This design was run with modified .lib files in place of the original ASAP7 PDK's. Gate delays, capacitances and power were changed (see the excerpt below), so these are not the results of the original ASAP7. The PDK's .lef, .gds and wire RC files are unchanged.

## src/rtl/wb_pkg.sv

```systemverilog
// Shared types and helpers for the buffered writeback stage: instruction
// class decode, load funct3 encodings, FSM states and the queue entry tag.
package wb_pkg;

    typedef enum logic [1:0] {
        WB_ALU  = 2'd0,
        WB_JMP  = 2'd1,
        WB_LOAD = 2'd2,
        WB_NOWR = 2'd3
    } wb_class_e;

    typedef enum logic {
        WB_RUN   = 1'b0,
        WB_DRAIN = 1'b1
    } wb_state_e;

    localparam logic [2:0] F3_LB  = 3'b000;
    localparam logic [2:0] F3_LH  = 3'b001;
    localparam logic [2:0] F3_LW  = 3'b010;
    localparam logic [2:0] F3_LBU = 3'b100;
    localparam logic [2:0] F3_LHU = 3'b101;

    // Outstanding-response counter; flushes during DRAIN can stack up loads.
    localparam int DRAIN_W = 8;

    // Control part of a queue entry; rd and alu_out live in parallel arrays
    // because their widths are module parameters.
    typedef struct packed {
        wb_class_e  cls;
        logic [2:0] funct3;
    } wb_meta_t;

    function automatic wb_class_e wb_decode(input logic [5:0] opcode);
        wb_class_e cls;
        if (!opcode[5]) begin
            cls = WB_ALU;
        end else begin
            case (opcode[4:3])
                2'b11:   cls = WB_JMP;
                2'b00:   cls = WB_LOAD;
                default: cls = WB_NOWR;
            endcase
        end
        return cls;
    endfunction

endpackage

```

## src/rtl/wb_load_ext.sv

```systemverilog
// Combinational sub-word load extraction and sign/zero extension.
// WB_MISALIGN_TRAP_EN adds a misalign flag for unaligned LH/LHU/LW.
module wb_load_ext
    import wb_pkg::*;
#(
    parameter int XLEN = 32
) (
    input  logic [XLEN-1:0] word,
    input  logic [1:0]      addr,
    input  logic [2:0]      funct3,
`ifdef WB_MISALIGN_TRAP_EN
    output logic            misalign,
`endif
    output logic [XLEN-1:0] result
);

    logic [7:0]  byte_sel;
    logic [15:0] half_sel;

    always_comb begin
        byte_sel = word[{addr, 3'b000} +: 8];
        half_sel = word[{addr[1], 4'b0000} +: 16];
        case (funct3)
            F3_LB:   result = {{(XLEN-8){byte_sel[7]}}, byte_sel};
            F3_LBU:  result = {{(XLEN-8){1'b0}}, byte_sel};
            F3_LH:   result = {{(XLEN-16){half_sel[15]}}, half_sel};
            F3_LHU:  result = {{(XLEN-16){1'b0}}, half_sel};
            default: result = word;
        endcase
    end

`ifdef WB_MISALIGN_TRAP_EN
    always_comb begin
        misalign = 1'b0;
        if ((funct3 == F3_LH || funct3 == F3_LHU) && addr[0])
            misalign = 1'b1;
        if (funct3 == F3_LW && addr != 2'b00)
            misalign = 1'b1;
    end
`endif

endmodule

```

## src/rtl/pipeline_wb_q.sv

```systemverilog
// Buffered writeback stage: in-order DEPTH-entry queue, load-response wait,
// flush with response drain, registered RF write port. Option: WB_MISALIGN_TRAP_EN.
module pipeline_wb_q
    import wb_pkg::*;
#(
    parameter int XLEN    = 32,
    parameter int RADDR_W = 5,
    parameter int DEPTH   = 2
) (
    input  logic               clk_i,
    input  logic               rst_n_i,
    input  logic               in_valid_i,
    output logic               in_ready_o,
    input  logic [5:0]         opcode_i,
    input  logic [2:0]         funct3_i,
    input  logic [RADDR_W-1:0] rd_i,
    input  logic [XLEN-1:0]    alu_out_i,
    input  logic               flush_i,
    input  logic               dmem_rvalid_i,
    input  logic [XLEN-1:0]    dmem_rdata_i,
    output logic               dmem_rready_o,
    output logic               reg_we_o,
    output logic [RADDR_W-1:0] rd_o,
    output logic [XLEN-1:0]    reg_data_o,
    output logic               busy_o,
`ifdef WB_MISALIGN_TRAP_EN
    output logic               misalign_o,
`endif
    output wb_state_e          state_o
);

    localparam int PTR_W = $clog2(DEPTH);
    localparam int CNT_W = PTR_W + 1;

    // Handshake: a beat transfers on the rising edge where in_valid_i and
    // in_ready_o are both high; a load response transfers where
    // dmem_rvalid_i and dmem_rready_o are both high. Neither side may make
    // valid depend on ready.

    wb_meta_t           meta_q [DEPTH];
    logic [RADDR_W-1:0] rd_q   [DEPTH];
    logic [XLEN-1:0]    data_q [DEPTH];

    logic [PTR_W-1:0]   wr_ptr, rd_ptr;
    logic [CNT_W-1:0]   count;

    wb_state_e          state_q, state_nxt;
    logic [DRAIN_W-1:0] drain_cnt, drain_nxt, drain_base, flush_loads;
    logic               drain_dec;

    wb_meta_t           head_meta;
    logic [RADDR_W-1:0] head_rd;
    logic [XLEN-1:0]    head_data;
    logic               head_is_load;
    logic               push, retire, wr_en;
    logic [XLEN-1:0]    ext_result, wdata;
`ifdef WB_MISALIGN_TRAP_EN
    logic               ext_misalign, trap;
`endif

    assign head_meta    = meta_q[rd_ptr];
    assign head_rd      = rd_q[rd_ptr];
    assign head_data    = data_q[rd_ptr];
    assign head_is_load = (count != '0) && (head_meta.cls == WB_LOAD);

    assign in_ready_o    = (state_q == WB_RUN) && (count != CNT_W'(DEPTH));
    assign dmem_rready_o = (state_q == WB_DRAIN) || head_is_load;
    assign busy_o        = (count != '0) || (state_q == WB_DRAIN);
    assign state_o       = state_q;

    assign push   = in_valid_i && in_ready_o && !flush_i;
    // A head never retires in DRAIN because the queue is empty there.
    assign retire = (state_q == WB_RUN) && (count != '0) &&
                    (!head_is_load || dmem_rvalid_i);

    wb_load_ext #(.XLEN(XLEN)) u_load_ext (
        .word     (dmem_rdata_i),
        .addr     (head_data[1:0]),
        .funct3   (head_meta.funct3),
`ifdef WB_MISALIGN_TRAP_EN
        .misalign (ext_misalign),
`endif
        .result   (ext_result)
    );

    // Loads still in the queue that do not retire on this edge; a flush
    // turns each of them into one response to discard.
    always_comb begin
        flush_loads = '0;
        for (int k = 0; k < DEPTH; k++) begin
            if ((k < int'(count)) && !(k == 0 && retire) &&
                (meta_q[rd_ptr + PTR_W'(k)].cls == WB_LOAD))
                flush_loads = flush_loads + DRAIN_W'(1);
        end
    end

    always_comb begin
        drain_dec  = (state_q == WB_DRAIN) && dmem_rvalid_i && (drain_cnt != '0);
        drain_base = drain_cnt - DRAIN_W'(drain_dec);
        drain_nxt  = drain_base;
        state_nxt  = state_q;
        if (flush_i) begin
            drain_nxt = drain_base + flush_loads;
            state_nxt = (drain_nxt != '0) ? WB_DRAIN : WB_RUN;
        end else if (state_q == WB_DRAIN && drain_base == '0) begin
            state_nxt = WB_RUN;
        end
    end

    always_comb begin
        wr_en = retire && (head_meta.cls != WB_NOWR) && (head_rd != '0);
`ifdef WB_MISALIGN_TRAP_EN
        trap = retire && head_is_load && ext_misalign;
        if (trap)
            wr_en = 1'b0;
`endif
        wdata = head_is_load ? ext_result : head_data;
    end

    always_ff @(posedge clk_i or negedge rst_n_i) begin
        if (!rst_n_i) begin
            state_q   <= WB_RUN;
            drain_cnt <= '0;
        end else begin
            state_q   <= state_nxt;
            drain_cnt <= drain_nxt;
        end
    end

    always_ff @(posedge clk_i or negedge rst_n_i) begin
        if (!rst_n_i) begin
            wr_ptr <= '0;
            rd_ptr <= '0;
            count  <= '0;
        end else if (flush_i) begin
            wr_ptr <= '0;
            rd_ptr <= '0;
            count  <= '0;
        end else begin
            if (push)
                wr_ptr <= wr_ptr + 1'b1;
            if (retire)
                rd_ptr <= rd_ptr + 1'b1;
            count <= count + CNT_W'(push) - CNT_W'(retire);
        end
    end

    // Entry storage needs no reset; occupancy is tracked by count.
    always_ff @(posedge clk_i) begin
        if (push) begin
            meta_q[wr_ptr] <= '{cls: wb_decode(opcode_i), funct3: funct3_i};
            rd_q[wr_ptr]   <= rd_i;
            data_q[wr_ptr] <= alu_out_i;
        end
    end

    always_ff @(posedge clk_i or negedge rst_n_i) begin
        if (!rst_n_i) begin
            reg_we_o   <= 1'b0;
            rd_o       <= '0;
            reg_data_o <= '0;
        end else begin
            reg_we_o <= wr_en;
            if (wr_en) begin
                rd_o       <= head_rd;
                reg_data_o <= wdata;
            end
        end
    end

`ifdef WB_MISALIGN_TRAP_EN
    always_ff @(posedge clk_i or negedge rst_n_i) begin
        if (!rst_n_i)
            misalign_o <= 1'b0;
        else
            misalign_o <= trap;
    end
`endif

endmodule

```

## config.mk

```make
export PLATFORM = asap7
export DESIGN_NAME = pipeline_wb_q
export DESIGN_NICKNAME = d
export VERILOG_FILES = /design/src/rtl/wb_pkg.sv /design/src/rtl/wb_load_ext.sv /design/src/rtl/pipeline_wb_q.sv
export SDC_FILE = /design/constraint.sdc
export NUM_CORES = 1
export LEC_CHECK = 0
export BUFFER_PORTS_ARGS = -buffer_cell BUFx2_ASAP7_75t_R
export CORE_MARGIN = 0.5
export CORE_UTILIZATION = 50
export CORNER = TC
export DETAILED_ROUTE_END_ITERATION = 7
export PLACE_DENSITY = 0.75
export SYNTH_ARGS = -nofsm -noshare
export SYNTH_HDL_FRONTEND = slang
export SYNTH_HIERARCHICAL = 1
export SYNTH_MINIMUM_KEEP_SIZE = 0
export SYNTH_SLANG_ARGS = --single-unit
export TC_NLDM_LIB_FILES = /design/modified/asap7sc7p5t_AO_RVT_TT_nldm_211120.lib /design/modified/asap7sc7p5t_INVBUF_RVT_TT_nldm_220122.lib /design/modified/asap7sc7p5t_OA_RVT_TT_nldm_211120.lib /design/modified/asap7sc7p5t_SIMPLE_RVT_TT_nldm_211120.lib /design/modified/asap7sc7p5t_SEQ_RVT_TT_nldm_220123.lib
```

## constraint.sdc

```tcl
# times in ps, capacitances in fF
create_clock -name clk_i -period 436 [get_ports clk_i]
set_input_delay 0 -clock clk_i [delete_from_list [all_inputs] [get_ports clk_i]]
set_output_delay 0 -clock clk_i [all_outputs]
set_load 1 [all_outputs]
```

## asap7_excerpts/config.mk

```make
# Some lines of asap7/config.mk
# The design's config.mk overrides what is set with ?=.
export DONT_USE_CELLS          = *x1p*_ASAP7* *xp*_ASAP7*
export DONT_USE_CELLS          += SDF* ICG*
export IO_PLACER_H             ?= M4
export IO_PLACER_V             ?= M5
export PLACE_DENSITY ?= 0.60
export MIN_ROUTING_LAYER       ?= M2
export MIN_CLK_ROUTING_LAYER   ?= M4
export MAX_ROUTING_LAYER       ?= M7
```

## asap7_excerpts/tech.lef

```lef
# Some lines of asap7/lef/asap7_tech_1x_201209.lef
LAYER M2
  TYPE ROUTING ;
  DIRECTION HORIZONTAL ;
  WIDTH 0.018 ;
  PITCH 0.045 0.036 ;
END M2
LAYER M3
  TYPE ROUTING ;
  DIRECTION VERTICAL ;
  PITCH 0.036 ;
  WIDTH 0.018 ;
END M3
LAYER M4
  TYPE ROUTING ;
  DIRECTION HORIZONTAL ;
  PITCH 0.048 ;
  WIDTH 0.024 ;
END M4
LAYER M5
  TYPE ROUTING ;
  DIRECTION VERTICAL ;
  PITCH 0.048 ;
  WIDTH 0.024 ;
END M5
LAYER M6
  TYPE ROUTING ;
  DIRECTION HORIZONTAL ;
  PITCH 0.064 ;
  WIDTH 0.032 ;
END M6
LAYER M7
  TYPE ROUTING ;
  DIRECTION VERTICAL ;
  PITCH 0.064 ;
  WIDTH 0.032 ;
  TYPE ROUTING ;
  DIRECTION VERTICAL ;
END M7
# Some lines of asap7/lef/asap7sc7p5t_28_R_1x_220121a.lef
SITE asap7sc7p5t
  CLASS CORE ;
  SIZE 0.054 BY 0.270 ;
END asap7sc7p5t
```

## asap7_excerpts/setRC.tcl

```tcl
# Some lines of asap7/setRC.tcl
# Resistance in kohm and capacitance in fF, per um of wire. Final timing uses extracted values instead.
set_layer_rc -layer M2 -resistance 4.62311E-02 -capacitance 1.84542E-01
set_layer_rc -layer M3 -resistance 3.63251E-02 -capacitance 1.53955E-01
set_layer_rc -layer M4 -resistance 2.03083E-02 -capacitance 1.89434E-01
set_layer_rc -layer M5 -resistance 1.93005E-02 -capacitance 1.71593E-01
set_layer_rc -layer M6 -resistance 1.18619E-02 -capacitance 1.76146E-01
set_layer_rc -layer M7 -resistance 1.25311E-02 -capacitance 1.47030E-01
set_wire_rc -signal -resistance 3.23151E-02 -capacitance 1.73323E-01
set_wire_rc -clock -resistance 5.13971E-02 -capacitance 1.44549E-01
```

## asap7_excerpts/modified/cells.lib

```liberty
/* modified .lib (not the original values) */
/* An excerpt, not the whole library; the values are the modified ones that the flow read. It holds,
   for a selection of cell families, the type with the most instances after synthesis of the first
   run. It also covers part of the worst setup path after layout of the first run. Some of that
   path's arcs have their delay table, with only the index points near the path's slews and loads.
   Of an arc's conditions, only those that set its delay on the path are kept. Further tables are
   examples, with their first few index points only. All files have the units and conditions of the
   first. Other cells, attributes and tables are omitted. */
/* /design/modified/asap7sc7p5t_AO_RVT_TT_nldm_211120.lib (modified) */
library (asap7sc7p5t_AO_RVT_TT_nldm_211120) {
  delay_model : table_lookup;
  capacitive_load_unit (1,ff);
  leakage_power_unit : "1pW";
  time_unit : "1ps";
  voltage_unit : "1V";
  nom_voltage : 0.7;
  lu_table_template (delay_template_7x7_x1) {
    variable_1 : input_net_transition;
    variable_2 : total_output_net_capacitance;
  }
  power_lut_template (power_template_7x7_x1) {
    variable_1 : input_transition_time;
    variable_2 : total_output_net_capacitance;
  }
  cell (AO21x1_ASAP7_75t_R) {
    area : 0.08748;
    leakage_power () {
      value : 50.9599;
    }
    pin (Y) {
      direction : output;
      function : "(A1 * A2) + (B)";
      internal_power () {
        related_pin : "B";
        when : "(!A1 * !A2)";
        rise_power (power_template_7x7_x1) {
          index_1 ("5, 10");
          index_2 ("0.72, 1.44, 2.88");
          values ( \
            "0.105115, 0.109331, 0.112783", \
            "0.100788, 0.104766, 0.108345" \
          );
        }
      }
    }
    pin (A1) {
      direction : input;
      capacitance : 0.644989;
      rise_capacitance : 0.644989;
      fall_capacitance : 0.635076;
    }
    pin (A2) {
      direction : input;
      capacitance : 0.661223;
      rise_capacitance : 0.661223;
      fall_capacitance : 0.660748;
    }
    pin (B) {
      direction : input;
      capacitance : 0.662055;
      rise_capacitance : 0.654832;
      fall_capacitance : 0.662055;
    }
  }
  cell (AOI21x1_ASAP7_75t_R) {
    area : 0.11664;
    pin (Y) {
      direction : output;
      function : "(!A1 * !B) + (!A2 * !B)";
      timing () {
        related_pin : "A1";
        timing_sense : negative_unate;
        timing_type : combinational;
        cell_fall (delay_template_7x7_x1) {
          index_1 ("40, 80");
          index_2 ("1.44, 2.88");
          values ( \
            "20.1574, 26.0587", \
            "26.2564, 33.9939" \
          );
        }
      }
    }
    pin (A1) {
      direction : input;
      capacitance : 1.29052;
      rise_capacitance : 1.27464;
      fall_capacitance : 1.29052;
    }
    pin (A2) {
      direction : input;
      capacitance : 1.11742;
      rise_capacitance : 1.11742;
      fall_capacitance : 1.11646;
    }
    pin (B) {
      direction : input;
      capacitance : 1.31587;
      rise_capacitance : 1.31587;
      fall_capacitance : 1.31358;
    }
  }
}
/* /design/modified/asap7sc7p5t_INVBUF_RVT_TT_nldm_220122.lib (modified) */
library (asap7sc7p5t_INVBUF_RVT_TT_nldm_211120) {
  lu_table_template (delay_template_7x7_x1) {
    variable_1 : input_net_transition;
    variable_2 : total_output_net_capacitance;
  }
  cell (BUFx2_ASAP7_75t_R) {
    area : 0.0729;
    leakage_power () {
      value : 88.6769;
    }
    pin (Y) {
      direction : output;
      function : "A";
    }
    pin (A) {
      direction : input;
      capacitance : 0.454137;
      rise_capacitance : 0.454137;
      fall_capacitance : 0.454095;
    }
  }
  cell (BUFx3_ASAP7_75t_R) {
    area : 0.08748;
    pin (Y) {
      direction : output;
      function : "A";
      timing () {
        related_pin : "A";
        timing_sense : positive_unate;
        timing_type : combinational;
        cell_rise (delay_template_7x7_x1) {
          index_1 ("20, 40");
          index_2 ("23.04, 46.08");
          values ( \
            "37.5962, 60.503", \
            "41.684, 64.4814" \
          );
        }
      }
    }
    pin (A) {
      direction : input;
      capacitance : 0.535152;
      rise_capacitance : 0.535152;
      fall_capacitance : 0.535131;
    }
  }
  cell (INVx1_ASAP7_75t_R) {
    area : 0.04374;
    leakage_power () {
      value : 42.4618;
    }
    pin (Y) {
      direction : output;
      function : "!A";
    }
    pin (A) {
      direction : input;
      capacitance : 0.576533;
      rise_capacitance : 0.576533;
      fall_capacitance : 0.576272;
    }
  }
  cell (INVx2_ASAP7_75t_R) {
    area : 0.05832;
    pin (Y) {
      direction : output;
      function : "!A";
      timing () {
        related_pin : "A";
        timing_sense : negative_unate;
        timing_type : combinational;
        cell_rise (delay_template_7x7_x1) {
          index_1 ("20, 40");
          index_2 ("5.76, 11.52");
          values ( \
            "17.4556, 26.9748", \
            "23.3614, 33.2642" \
          );
        }
      }
    }
    pin (A) {
      direction : input;
      capacitance : 1.10931;
      rise_capacitance : 1.10931;
      fall_capacitance : 1.1082;
    }
  }
}
/* /design/modified/asap7sc7p5t_OA_RVT_TT_nldm_211120.lib (modified) */
library (asap7sc7p5t_OA_RVT_TT_nldm_211120) {
  lu_table_template (delay_template_7x7_x1) {
    variable_1 : input_net_transition;
    variable_2 : total_output_net_capacitance;
  }
  cell (OA211x2_ASAP7_75t_R) {
    area : 0.11664;
    leakage_power () {
      value : 110.912;
    }
    pin (Y) {
      direction : output;
      function : "(A1 * B * C) + (A2 * B * C)";
      timing () {
        related_pin : "B";
        timing_sense : positive_unate;
        timing_type : combinational;
        when : "(A1 * A2 * C)";
        cell_fall (delay_template_7x7_x1) {
          index_1 ("5, 10, 20");
          index_2 ("1.44, 2.88");
          values ( \
            "23.8612, 26.5874", \
            "25.0481, 27.7971", \
            "27.2923, 30.0281" \
          );
        }
      }
    }
    pin (A1) {
      direction : input;
      capacitance : 0.385593;
      rise_capacitance : 0.381667;
      fall_capacitance : 0.385593;
    }
    pin (A2) {
      direction : input;
      capacitance : 0.408357;
      rise_capacitance : 0.408154;
      fall_capacitance : 0.408357;
    }
    pin (B) {
      direction : input;
      capacitance : 0.311111;
      rise_capacitance : 0.311111;
      fall_capacitance : 0.306164;
    }
    pin (C) {
      direction : input;
      capacitance : 0.319519;
      rise_capacitance : 0.319519;
      fall_capacitance : 0.312726;
    }
  }
}
/* /design/modified/asap7sc7p5t_SIMPLE_RVT_TT_nldm_211120.lib (modified) */
library (asap7sc7p5t_SIMPLE_RVT_TT_nldm_211120) {
  lu_table_template (delay_template_7x7_x1) {
    variable_1 : input_net_transition;
    variable_2 : total_output_net_capacitance;
  }
  power_lut_template (power_template_7x7_x1) {
    variable_1 : input_transition_time;
    variable_2 : total_output_net_capacitance;
  }
  cell (AND2x2_ASAP7_75t_R) {
    area : 0.08748;
    leakage_power () {
      value : 86.8759;
    }
    pin (Y) {
      direction : output;
      function : "(A * B)";
    }
    pin (A) {
      direction : input;
      capacitance : 0.575158;
      rise_capacitance : 0.575158;
      fall_capacitance : 0.559423;
    }
    pin (B) {
      direction : input;
      capacitance : 0.626323;
      rise_capacitance : 0.62597;
      fall_capacitance : 0.626323;
    }
  }
  cell (AND3x1_ASAP7_75t_R) {
    area : 0.08748;
    pin (Y) {
      direction : output;
      function : "(A * B * C)";
      timing () {
        related_pin : "C";
        timing_sense : positive_unate;
        timing_type : combinational;
        cell_rise (delay_template_7x7_x1) {
          index_1 ("20, 40, 80");
          index_2 ("1.44, 2.88");
          values ( \
            "28.2799, 34.4031", \
            "31.1237, 37.3389", \
            "35.4222, 41.753" \
          );
        }
      }
    }
    pin (A) {
      direction : input;
      capacitance : 0.701808;
      rise_capacitance : 0.701031;
      fall_capacitance : 0.701808;
    }
    pin (B) {
      direction : input;
      capacitance : 0.658088;
      rise_capacitance : 0.658088;
      fall_capacitance : 0.64391;
    }
    pin (C) {
      direction : input;
      capacitance : 0.657225;
      rise_capacitance : 0.657225;
      fall_capacitance : 0.64174;
    }
  }
  cell (FAx1_ASAP7_75t_R) {
    area : 0.20412;
    leakage_power () {
      value : 80.6318;
    }
    pin (CON) {
      direction : output;
      function : "(!A * !B) + (!A * !CI) + (!B * !CI)";
      timing () {
        related_pin : "A";
        timing_sense : negative_unate;
        timing_type : combinational;
        cell_rise (delay_template_7x7_x1) {
          index_1 ("5, 10");
          index_2 ("0.72, 1.44, 2.88");
          values ( \
            "12.629, 16.3337, 23.7026", \
            "13.681, 17.421, 24.7809" \
          );
        }
      }
    }
    pin (SN) {
      direction : output;
      function : "(A * B * !CI) + (A * !B * CI) + (!A * B * CI) + (!A * !B * !CI)";
    }
    pin (A) {
      direction : input;
      capacitance : 1.42503;
      rise_capacitance : 1.42217;
      fall_capacitance : 1.42503;
    }
    pin (B) {
      direction : input;
      capacitance : 1.55743;
      rise_capacitance : 1.55677;
      fall_capacitance : 1.55743;
    }
    pin (CI) {
      direction : input;
      capacitance : 1.16568;
      rise_capacitance : 1.16399;
      fall_capacitance : 1.16568;
    }
  }
  cell (NAND2x1_ASAP7_75t_R) {
    area : 0.08748;
    leakage_power () {
      value : 57.4784;
    }
    pin (Y) {
      direction : output;
      function : "(!A) + (!B)";
      timing () {
        related_pin : "A";
        timing_sense : negative_unate;
        timing_type : combinational;
        cell_fall (delay_template_7x7_x1) {
          index_1 ("5, 10, 20");
          index_2 ("0.72, 1.44, 2.88");
          values ( \
            "4.56265, 5.84722, 8.37518", \
            "5.37552, 6.67377, 9.21588", \
            "6.48839, 8.01595, 10.7285" \
          );
        }
      }
    }
    pin (A) {
      direction : input;
      capacitance : 0.802048;
      rise_capacitance : 0.802048;
      fall_capacitance : 0.772717;
    }
    pin (B) {
      direction : input;
      capacitance : 0.802168;
      rise_capacitance : 0.800963;
      fall_capacitance : 0.802168;
    }
  }
  cell (NOR2x1_ASAP7_75t_R) {
    area : 0.08748;
    leakage_power () {
      value : 50.0583;
    }
    pin (Y) {
      direction : output;
      function : "(!A * !B)";
      timing () {
        related_pin : "A";
        timing_sense : negative_unate;
        timing_type : combinational;
        cell_rise (delay_template_7x7_x1) {
          index_1 ("5, 10");
          index_2 ("0.72, 1.44, 2.88");
          values ( \
            "7.40693, 9.64603, 14.0571", \
            "8.60691, 10.8637, 15.2977" \
          );
        }
      }
      internal_power () {
        related_pin : "B";
        rise_power (power_template_7x7_x1) {
          index_1 ("5, 10");
          index_2 ("0.72, 1.44");
          values ( \
            "0.353526, 0.360454", \
            "0.342317, 0.352978" \
          );
        }
      }
    }
    pin (A) {
      direction : input;
      capacitance : 1.04141;
      rise_capacitance : 1.00229;
      fall_capacitance : 1.04141;
    }
    pin (B) {
      direction : input;
      capacitance : 1.05787;
      rise_capacitance : 1.05787;
      fall_capacitance : 1.0553;
    }
  }
  cell (OR3x1_ASAP7_75t_R) {
    area : 0.08748;
    leakage_power () {
      value : 63.2234;
    }
    pin (Y) {
      direction : output;
      function : "(A) + (B) + (C)";
      timing () {
        related_pin : "A";
        timing_sense : positive_unate;
        timing_type : combinational;
        cell_rise (delay_template_7x7_x1) {
          index_1 ("5, 10, 20");
          index_2 ("0.72, 1.44");
          values ( \
            "9.0472, 11.1282", \
            "10.1867, 12.2637", \
            "12.1417, 14.2238" \
          );
        }
      }
    }
    pin (A) {
      direction : input;
      capacitance : 0.627;
      rise_capacitance : 0.627;
      fall_capacitance : 0.624777;
    }
    pin (B) {
      direction : input;
      capacitance : 0.586246;
      rise_capacitance : 0.574248;
      fall_capacitance : 0.586246;
    }
    pin (C) {
      direction : input;
      capacitance : 0.586549;
      rise_capacitance : 0.573431;
      fall_capacitance : 0.586549;
    }
  }
  cell (TIEHIx1_ASAP7_75t_R) {
    area : 0.04374;
    leakage_power () {
      value : 0.73654;
    }
    pin (H) {
      direction : output;
      function : "1";
    }
  }
  cell (XNOR2x2_ASAP7_75t_R) {
    area : 0.16038;
    leakage_power () {
      value : 101.711;
    }
    pin (Y) {
      direction : output;
      function : "(A * B) + (!A * !B)";
      timing () {
        related_pin : "A";
        timing_sense : positive_unate;
        timing_type : combinational;
        when : "B";
        cell_rise (delay_template_7x7_x1) {
          index_1 ("5, 10, 20");
          index_2 ("1.44, 2.88");
          values ( \
            "16.5346, 19.3251", \
            "17.4064, 20.1965", \
            "19.1039, 21.8848" \
          );
        }
      }
    }
    pin (A) {
      direction : input;
      capacitance : 0.865663;
      rise_capacitance : 0.86187;
      fall_capacitance : 0.865663;
    }
    pin (B) {
      direction : input;
      capacitance : 0.83691;
      rise_capacitance : 0.83691;
      fall_capacitance : 0.743835;
    }
  }
}
/* /design/modified/asap7sc7p5t_SEQ_RVT_TT_nldm_220123.lib (modified) */
library (asap7sc7p5t_SEQ_RVT_TT_nldm_220123) {
  lu_table_template (delay_template_7x7) {
    variable_1 : input_net_transition;
    variable_2 : total_output_net_capacitance;
  }
  power_lut_template (passive_power_template_7x1) {
    variable_1 : input_transition_time;
  }
  cell (DFFASRHQNx1_ASAP7_75t_R) {
    area : 0.37908;
    pin (QN) {
      direction : output;
      function : "IQN";
      timing () {
        related_pin : "CLK";
        timing_sense : non_unate;
        timing_type : rising_edge;
        cell_fall (delay_template_7x7) {
          index_1 ("10, 20");
          index_2 ("2.88, 5.76, 11.52");
          values ( \
            "57.2247, 68.3708, 86.315", \
            "60.0141, 71.1623, 89.108" \
          );
        }
      }
    }
    pin (CLK) {
      direction : input;
      capacitance : 0.361061;
      rise_capacitance : 0.361061;
      fall_capacitance : 0.359655;
    }
    pin (D) {
      direction : input;
      capacitance : 0.43811;
      rise_capacitance : 0.43811;
      fall_capacitance : 0.435829;
    }
    pin (RESETN) {
      direction : input;
      capacitance : 0.577036;
      rise_capacitance : 0.577036;
      fall_capacitance : 0.575113;
    }
    pin (SETN) {
      direction : input;
      capacitance : 0.841971;
      rise_capacitance : 0.840247;
      fall_capacitance : 0.841971;
    }
    ff (IQN,IQNN) {
      clear : "!SETN";
      clocked_on : "CLK";
      next_state : "!D";
      preset : "!RESETN";
    }
  }
  cell (DFFHQNx1_ASAP7_75t_R) {
    area : 0.2916;
    leakage_power () {
      value : 186.087;
    }
    pin (QN) {
      direction : output;
      function : "IQN";
    }
    pin (CLK) {
      direction : input;
      capacitance : 0.370294;
      rise_capacitance : 0.370084;
      fall_capacitance : 0.370294;
      internal_power () {
        when : "(!D * !QN)";
        fall_power (passive_power_template_7x1) {
          index_1 ("5, 10");
          values ( \
            "0.780418, 0.775751" \
          );
        }
      }
    }
    pin (D) {
      direction : input;
      capacitance : 0.435881;
      rise_capacitance : 0.435881;
      fall_capacitance : 0.433451;
    }
    ff (IQN,IQNN) {
      clocked_on : "CLK";
      next_state : "!D";
    }
  }
}
```

# results with the modified .lib
Word-level counts from Yosys, hierarchy flattened
Memories as Yosys holds them, arrays and structs flattened.
Index checks and enable logic that the tools add are counted.
- memories: 3
- output and inout port bits: 42
- bits in registers: 51
- memory bits (writable): 84
- logic and storage cells: 79
- memories (name ; depth ; width ; rd ports ; clocked after Yosys merged registers in ; write ports ; line ; RTL):
    data_q ; 2 ; 32 ; 1 ; 0 ; 1 ; pipeline_wb_q.sv:42 ; logic [XLEN-1:0] data_q [DEPTH];
    meta_q ; 2 ; 5 ; 2 ; 0 ; 1 ; pipeline_wb_q.sv:40 ; wb_meta_t meta_q [DEPTH];
    rd_q ; 2 ; 5 ; 1 ; 0 ; 1 ; pipeline_wb_q.sv:41 ; logic [RADDR_W-1:0] rd_q [DEPTH];
- reductions and logical operators: 30
- equal/unequal tests: 8
- $lt $le $gt $ge: 2
- shifts and indexed selects: 2
- bitwise gates (word level): 1
- $add $sub $neg: 7
- multiplexer cells: 18
- operators with widths (kind ; number):
    $pmux W32 S4 ; 1
    $mux W32 ; 1
    $shiftx A32 B6 Y16 ; 1
    $shiftx A32 B6 Y8 ; 1
    $mux W8 ; 2
    $reduce_bool A8 Y1 ; 2
    $logic_and A1 B1 Y1 ; 14
    $mux W1 ; 10
    $add A8 B8 Y8 ; 1
    $logic_not A8 Y1 ; 1
    $reduce_bool A2 Y1 ; 4
    $sub A8 B1 Y8 ; 1
    $eq A2 B2 Y1 const B ; 3
    $eq A3 B3 Y1 const B ; 2
    $mux W2 ; 3
    $reduce_bool A5 Y1 ; 1
    $lt A1 B2 Y1 const A ; 2
    $ne A2 B2 Y1 const B ; 2
    $pmux W2 S2 ; 1
    $eq A3 B1 Y1 const B ; 1
    $logic_not A1 Y1 ; 3
    $logic_not A3 Y1 ; 1
    $logic_or A1 B1 Y1 ; 3
    $add A1 B1 Y1 const B ; 2
    5 further kinds ; 5

Logic depth before layout (Yosys ltp)
Gate-level depths: netlist of the first run.
An unclocked memory read counts as a cell.
- depth after elaboration: 16
- gate-level depth with buffers: 15
- mapped depth without buffers: 13

Modules after synthesis
The synthesis of the first run kept the hierarchy.
- by module, submodules not included (module ; cells each ; area each (µm²) ; times used):
    pipeline_wb_q ; 711 ; 95.805 ; 1
    wb_load_ext ; 95 ; 10.745 ; 1

Worst setup path after synthesis of the first run
Ideal clock, no wire load.
- kind: register to register
- start: reg rd_ptr
- end: reg reg_data_o[20]
- period minus slack after synthesis: 378.1 ps
- slack: 57.9 ps
- required time: 415.6 ps
- path buffers: 5
- arrival: 357.8 ps
- stages on the path, launching flop included: 15
- library setup time: 20.4 ps
- path through: DFFASRHQNx1 > BUFx2 > BUFx2 > BUFx2 > AND2x2 > AOI21x1 > BUFx2 > INVx1 > AND3x1 > AO32x2 > BUFx3 > AO221x1 > NAND2x1 > OA211x2 > AOI21x1
- RTL lines (element ; line ; RTL):
    start: declaration ; pipeline_wb_q.sv:44 ; logic [PTR_W-1:0] wr_ptr, rd_ptr;
    start signal: assignment ; pipeline_wb_q.sv:143 ; rd_ptr <= rd_ptr + 1'b1;
    end signal: assignment ; pipeline_wb_q.sv:166 ; reg_data_o <= wdata;
    end: declaration ; pipeline_wb_q.sv:24 ; output logic [XLEN-1:0] reg_data_o,

The excerpt's cells in the synthesized netlist of the first run
- cells by type (library cell ; number ; area (µm²)):
    AO21x1 ; 141 ; 12.335
    DFFHQNx1 ; 84 ; 24.494
    NOR2x1 ; 81 ; 7.086
    INVx1 ; 64 ; 2.799
    AND2x2 ; 58 ; 5.074
    NAND2x1 ; 56 ; 4.899
    BUFx2 ; 53 ; 3.864
    DFFASRHQNx1 ; 51 ; 19.333
    AOI21x1 ; 36 ; 4.199
    OA211x2 ; 36 ; 4.199
    XNOR2x2 ; 13 ; 2.085
    AND3x1 ; 10 ; 0.875
    OR3x1 ; 10 ; 0.875
    BUFx3 ; 7 ; 0.612
    INVx2 ; 2 ; 0.117
    FAx1 ; 1 ; 0.204
    TIEHIx1 ; 1 ; 0.044
    other types (25) ; 102 ; 13.457
    total ; 806 ; 106.551

Cell delays on the worst setup path of the routed design of the first run
Extracted parasitics: loads include the wires, and delays are computed at the effective capacitance, not at the whole load.
- kind: register to register
- launch clock arrival: 56.8 ps
- arcs (library cell ; pins ; edges ; input wire delay (ps) ; input slew (ps) ; fanout ; load (fF) ; arc delay (ps) ; arrival at the output (ps)):
    DFFASRHQNx1 ; CLK to QN ; rise to fall ; 0.0 ; 10.2 ; 4 ; 2.90 ; 57.3 ; 114.1
    INVx2 ; A to Y ; fall to rise ; 0.1 ; 31.9 ; 11 ; 8.27 ; 24.7 ; 138.8
    BUFx3 ; A to Y ; rise to rise ; 0.5 ; 36.5 ; 32 ; 28.59 ; 43.9 ; 183.2
    AOI21x1 ; A1 to Y ; rise to fall ; 4.8 ; 72.6 ; 2 ; 1.81 ; 26.9 ; 214.9
    INVx1 ; A to Y ; fall to rise ; 0.3 ; 30.9 ; 3 ; 2.41 ; 19.0 ; 234.2
    AND3x1 ; C to Y ; rise to rise ; 0.4 ; 24.2 ; 4 ; 2.80 ; 34.6 ; 269.1
    AO32x2 ; B2 to Y ; rise to rise ; 0.1 ; 29.5 ; 25 ; 18.49 ; 73.7 ; 342.9
    AO222x2 ; B1 to Y ; rise to rise ; 2.9 ; 96.5 ; 1 ; 1.79 ; 50.8 ; 396.6
    NAND2x1 ; A to Y ; rise to fall ; 0.3 ; 18.1 ; 1 ; 0.39 ; 5.6 ; 402.5
    OA211x2 ; B to Y ; fall to fall ; 0.0 ; 7.4 ; 1 ; 1.40 ; 24.3 ; 426.9
    AOI21x1 ; B to Y ; fall to rise ; 0.1 ; 10.9 ; 1 ; 0.47 ; 11.5 ; 438.5
- arrival: 438.5 ps
- required time: 473.5 ps
- slack: 35.0 ps

# results with the modified .lib
==> flow_metrics.tcl, run 1 <==
set metrics [dict create \
    outcome "finished with violations" \
    violations "hold timing" \
    ant_nets 0 \
    finalHoldViolCount 4 \
    ir_worst_vdd_mv 2.588 \
    ff2ff_path_depth 10 \
    cp_max_fo 32 \
    grt_overflow 0 \
    critical_path_class "reg -> reg" \
    required_ps 474 \
    use_m4_pct 2.950 \
    io_pins 125 \
    via_per_inst 6.703 \
    grt_util_m3_pct 22.88 \
    clock_sinks 135 \
    num_vias 8479 \
    ys_warn_count 33 \
    grt_util_m2_pct 27.74 \
    wirelength_um 2295 \
    place_hpwl_um 1462 \
    r2r_setup_slack_ps 35 \
    setup_viol 0 \
    fin_nets 1230 \
    synth.distinct_cells 42 \
    relSlewSlack_pct 45.26 \
    coreArea_um2 207.9 \
    power_density_nw_per_um2 6950 \
    wl_per_cell_um 1.814 \
    port_buffers 121 \
    finalCritPeriodShare_pct 91.97 \
    crit_path_end_kind "flip-flop" \
    leakagePower_nw 83.87 \
    drv_cap 0 \
    hp-class "in -> async" \
    die_y_um 15.60 \
    nFillCells 1106 \
    hold_ws_ps -4.941 \
    worst_slew_pin_slew_ps 175.2 \
    path_clk_slew_ps 10 \
    fp.dieW_um 15.60 \
    layout-drive-gt1-share_pct 45.47 \
    setup_tns_ps 0 \
    crit_end "reg_data_o[14]" \
    syn_avg_cell_area_um2 0.1322 \
    cp-startpoint "rd_ptr" \
    clock.fmax_mhz 2494 \
    grt_setup_unrepaired "false" \
    ys_seq_elements 135 \
    floorplan.initialDensity_pct 51.26 \
    timing.rr.start "rd_ptr" \
    cts_tree "built" \
    dr.pass1.iters 4 \
    cts_buffer_depth 2 \
    insertedDiodeCount 0 \
    synthCells 806 \
    grt_busiest_layer "M2" \
    cts_buffers 17 \
    crit_path_start_kind "flip-flop" \
    fin_crit_ps 401.0 \
    finalClockSkew_ps 4.524 \
    areaGrowthSynthToFinish_pct 27.91 \
    multi_input_comb_area_um2 54.53 \
    routabilityCongestion 0.5712 \
    syn-cell-area_um2 106.6 \
    cts_root_buf "BUFx4" \
    grt_pass1_vias 7991 \
    insertion_delay_ps 58 \
    grt_pass1_wl_um 3648 \
    grt_max_degree 52 \
    netlist_top_cells_area "DFFHQNx1 23%, DFFASRHQNx1 18%, AO21x1 12%, NOR2x1 6.7%, AND2x2 4.8%" \
    crit_arrival_ps 438 \
    cts-htree-levels 4 \
    die_area_um2 243.3 \
    dr.first_iter.drc_count 323 \
    yosysTopAreaCellShare_pct 22.99 \
    row_count 53 \
    drcViolationCount 0 \
    seq_area_um2 43.83 \
    maxSlewViolCount 0 \
    grtUsageTotal_pct 11.44 \
    worstReg2RegEnd "reg_data_o[14]" \
    yosysTopAreaCell "DFFHQNx1" \
    yosysSeqAreaShare_pct 41.13 \
]
cell usage after synthesis:
| cell type | instances |
|---|---|
| NOR2x1 | 81 |
| AO21x1 | 141 |
| AO22x1 | 6 |
| NAND2x1 | 56 |
| XNOR2x2 | 13 |
| AO21x2 | 1 |
| AND5x1 | 3 |
| INVx2 | 2 |
| INVx4 | 1 |
| AND5x2 | 1 |
| AND3x2 | 1 |
| AO221x1 | 18 |
| AO32x1 | 1 |
| NAND2x2 | 1 |
| AND3x1 | 10 |
| INVx1 | 64 |
| OA31x2 | 1 |
| BUFx6f | 3 |
| OR4x1 | 6 |
| OA21x2 | 14 |
| OAI21x1 | 4 |
| AO222x2 | 10 |
| AOI21x1 | 36 |
| OA22x2 | 8 |
| AND2x2 | 58 |
| TIEHIx1 | 1 |
| BUFx4f | 2 |
| DFFASRHQNx1 | 51 |
| OR2x2 | 4 |
| OA211x2 | 36 |
| DFFHQNx1 | 84 |
| FAx1 | 1 |
| OR3x1 | 10 |
| AND3x4 | 1 |
| BUFx3 | 7 |
| XOR2x2 | 4 |
| AO32x2 | 1 |
| AND4x1 | 7 |
| OR5x1 | 1 |
| AND4x2 | 2 |
| BUFx2 | 53 |
| AND2x4 | 1 |
routing by layer:
metal  part of all wire [%]  wire length (µm)
M4                      9.8               226
M7                        0                 0
M5                      2.1                48
M3                       49              1122
M2                       39               896
M6                        0                 0
through the flow:
step / worst slack (ps) / total power [W] / area [µm²] / util, % / std cells
final: 35.03 / 0.0009473 / 136.3 / 65.57 / 1265
after global routing: 22.05 / 0.0009672 / 136.3 / 65.57 / 1265
after CTS: 37.92 / 0.0009459 / 135.6 / 65.22 / 1255
after detailed placement: 40.57 / 0.0006385 / 117.1 / 56.34 / 1033
after global placement: 40.68 / 0.0006384 / 117.1 / 56.34 / 1033
after floorplan: 57.87 / 0.0006238 / 108.7 / - / 856
cell families (layout without fill, tap and decap cells):
group / after synthesis / in the layout / share of synthesized area [%]
other cells: 1 / 51 / 0.04105
fa+ha+maj: 1 / 1 / 0.1916
compound gates: 277 / 277 / 27.71
xor+xnor: 17 / 17 / 2.559
buf+inv: 132 / 435 / 7.649
flops: 135 / 135 / 41.13
simple gates: 243 / 243 / 20.72
cell type report:
class / count / share of cell area [%]
multi-input cells: 538 / 40.01
flip-flops and latches: 135 / 32.16
repair buffers: 336 / 18.35
clock buffers: 18 / 2.578
well taps: 106 / 2.268
inverters: 67 / 2.204
tie cells: 51 / 1.637
clock inverters: 14 / 0.8023
layout by cell type (no fill, tap or decap), types with 13 or more instances in the layout:
cell type,instances
AND2x2,58
AO21x1,141
AO221x1,18
AOI21x1,36
BUFx10,16
BUFx2,321
DFFASRHQNx1,51
DFFHQNx1,84
INVx1,65
NAND2x1,56
NOR2x1,81
OA211x2,36
OA21x2,14
TIEHIx1,51
XNOR2x2,13
worst min path at each step:
stage,start,endpoint,slack (ps),cells past startpoint
3_5_place_dp,alu_out_i[31],data_q[0][31],19,2
6_report,rst_n_i,drain_cnt[4],-5,4
3_3_place_gp,alu_out_i[31],data_q[0][31],19,2
5_1_grt,dmem_rdata_i[27],reg_data_o[27],0.2,5
4_1_cts,alu_out_i[25],data_q[0][25],0.04,5
2_1_floorplan,rst_n_i,count[0],-18,0
flip-flops by register name (all words and copies together), names as in the netlist:
name	cells
drain_cnt	8
rd_q	10
reg_we_o	1
count	2
rd_o	5
wr_ptr	1
rd_ptr	1
reg_data_o	32
meta_q	10
data_q	64
state_o	1
worst max-delay path: stages, from the launching register on:
cell and delay [ps]:
DFFASRHQNx1 57, INVx2 25, BUFx3 44, AOI21x1 27
INVx1 19, AND3x1 35, AO32x2 74, AO222x2 51
NAND2x1 6, OA211x2 24, AOI21x1 11
report_power, final:
group | switching, W | internal, W | total [W]
Sequential | 0.0000243 | 0.000495 | 0.000519
Clock | 0.000136 | 0.000158 | 0.000294
Combinational | 0.0000535 | 0.0000807 | 0.000134
Total | 0.000214 | 0.000733 | 0.000947
repair_timing:
item / 4_1_cts / 5_1_grt
gates resized for setup: 0 / 0
endpoints found under the setup margin: 0 / 0
hold buffers: 190 / 10
setup buffers: 0 / 0
endpoints found under the hold margin: 147 / 10
No activity file was read; power rests on OpenSTA's default activity.
==> inputs of run 2 (changes only) <==
BUFFER_PORTS_ARGS = unset   (was -buffer_cell BUFx2_ASAP7_75t_R)
CTS_CLUSTER_DIAMETER = 25   (was unset)
DONT_BUFFER_PORTS = 1   (was unset)
PLACE_DENSITY = 0.7   (was 0.75)
# results with the modified .lib
==> flow_metrics.tcl, run 2 (same netlist as run 1, synthesis figures left out) <==
set metrics [dict create \
    setup_viol 0 \
    finalCritPeriodShare_pct 96.69 \
    hp-start "dmem_rdata_i[27]" \
    maxSlewViolCount 0 \
    grt_pass1_vias 7572 \
    whs_endpoint "reg_data_o[27]" \
    grt_setup_unrepaired "false" \
    num_vias 8539 \
    areaGrowthSynthToFinish_pct 25.40 \
    grt_util_m2_pct 27.26 \
    relSlewSlack_pct 52.06 \
    use_m4_pct 3.466 \
    required_ps 473 \
    worst_slew_pin_slew_ps 153.4 \
    cp_max_fo 48 \
    ant_nets 0 \
    grt_max_degree 65 \
    grt_util_m3_pct 22.89 \
    dr.pass1.iters 5 \
    crit_path_end_kind "flip-flop" \
    wirelength_um 2413 \
    insertion_delay_ps 59 \
    crit_arrival_ps 458 \
    largest_reg_flops 64 \
    clock.fmax_mhz 2372 \
    power_density_nw_per_um2 7007 \
    drv_cap 0 \
    layout-drive-gt1-share_pct 43.86 \
    hold_depth 5 \
    grt_pass1_wl_um 3642 \
    port_buffers 0 \
    fin_crit_ps 421.6 \
    worstReg2RegEnd "reg_data_o[23]" \
    insertedDiodeCount 0 \
    leakagePower_nw 82.13 \
    routabilityCongestion 0.5915 \
    final_common_cell "BUFx2" \
    grtUsageTotal_pct 11.49 \
    critical_path_class "reg -> reg" \
    postLayoutCoreUtil_pct 64.28 \
    cp_slowest_cell "AO32x2" \
    ff2ff_path_depth 11 \
    grt_overflow 0 \
    fp.dieW_um 15.60 \
    nFillCells 1035 \
    floorplan.initialDensity_pct 51.26 \
    row_count 53 \
    top_register "data_q" \
    top_regs "data_q x64, reg_data_o x32" \
    timing.rr.start "rd_ptr" \
    cts_buffers 17 \
    finalHoldViolCount 0 \
    cp_slowest_stage_delay_ps 73 \
    place_hpwl_um 1541 \
    wl_per_cell_um 1.962 \
    clock_sinks 135 \
    final_cell_mix "290 x BUFx2, 141 x AO21x1, 84 x DFFHQNx1, 81 x NOR2x1, 64 x INVx1" \
    path_clk_slew_ps 10 \
    io_pins 125 \
    die_y_um 15.60 \
    cts_buffer_depth 2 \
    grt_busiest_layer "M2" \
    crit_path_start_kind "flip-flop" \
    die_area_um2 243.3 \
    cts-htree-levels 4 \
    via_per_inst 6.942 \
    outcome "complete, no violations" \
    hp-class "in -> reg" \
    dr.first_iter.drc_count 246 \
    fin_nets 1195 \
    coreArea_um2 207.9 \
    cp-startpoint "rd_ptr" \
    cts_tree "built" \
    drcViolationCount 0 \
    finalClockSkew_ps 5.228 \
    setup_tns_ps 0 \
    crit_chain "BUFx3 > AND2x2 > AO21x1 > INVx1 > AND3x1 > AO32x2 > AO221x1 > BUFx2 > NAND2x1 > OA211x2 > AOI21x1" \
    cts_root_buf "BUFx4" \
    ir_worst_vdd_mv 2.455 \
    r2r_setup_slack_ps 14 \
]
[run 2: changes by cell type in the layout (fill, tap and decap cells not counted), sizes merged]
cell,change
INV,-3
BUF,-32
[run 2: worst max path at each step]
stage                           endpoint  cells after the start
after floorplan           reg_data_o[20]                     14
after global placement    reg_data_o[30]                     10
after detailed placement  reg_data_o[22]                     10
after CTS                 reg_data_o[22]                     10
after global routing      reg_data_o[23]                     11
final                     reg_data_o[23]                     11
[run 2: timing repair]
| item | in CTS | in global routing |
|---|---|---|
| setup buffers | 0 | 0 |
| endpoints found under the hold margin | 179 | 77 |
| endpoints found under the setup margin | 0 | 0 |
| hold buffers | 191 | 96 |
| gates resized for setup | 0 | 0 |
[run 2: final cells by class]
| cell class | instances | area [µm²] | area share (%) |
|---|---|---|---|
| multi-input combinational | 538 | 54.53 | 40.81 |
| sequential | 135 | 43.83 | 32.80 |
| timing repair buffer | 301 | 22.38 | 16.75 |
| clock buffer | 21 | 3.762 | 2.815 |
| tap | 106 | 3.091 | 2.313 |
| inverter | 67 | 3.003 | 2.248 |
| tie | 51 | 2.231 | 1.670 |
| clock inverter | 11 | 0.7873 | 0.5893 |
[run 2: stage by stage]
step	instances	instance area [µm²]	total power, W	hold WS [ps]	setup slack [ps]
floorplan	856	108.7	0.0006238	-17.57	57.87
global placement	911	108.1	0.0006183	-16.16	31.94
detailed placement	911	108.1	0.0006211	-16.53	26.01
CTS	1134	126.6	0.0009232	-41.13	24.13
global route	1230	133.6	0.0009557	-0.04144	7.028
finish	1230	133.6	0.0009362	1.704	14.43
[run 2: critical path, delay by kind of cell, from the launching register on]
kind | cells | cell delay (ps)
AOI/OAI and AO/OA | 5 | 177
buffers and inverters | 3 | 79
and+or+nand+nor | 3 | 78
DFF | 1 | 55
[run 2: power breakdown]
part | internal, W | switching, W
logic | 0.0000780 | 0.0000517
clock network | 0.000159 | 0.000128
registers | 0.000495 | 0.0000243
[run 2: layer usage]
| metal | routed length, µm | share of wire, % |
|---|---|---|
| M2 | 899 | 37 |
| M3 | 1180 | 49 |
| M4 | 276 | 11 |
| M5 | 56 | 2.3 |
| M6 | 0 | 0 |
| M7 | 0 | 0 |
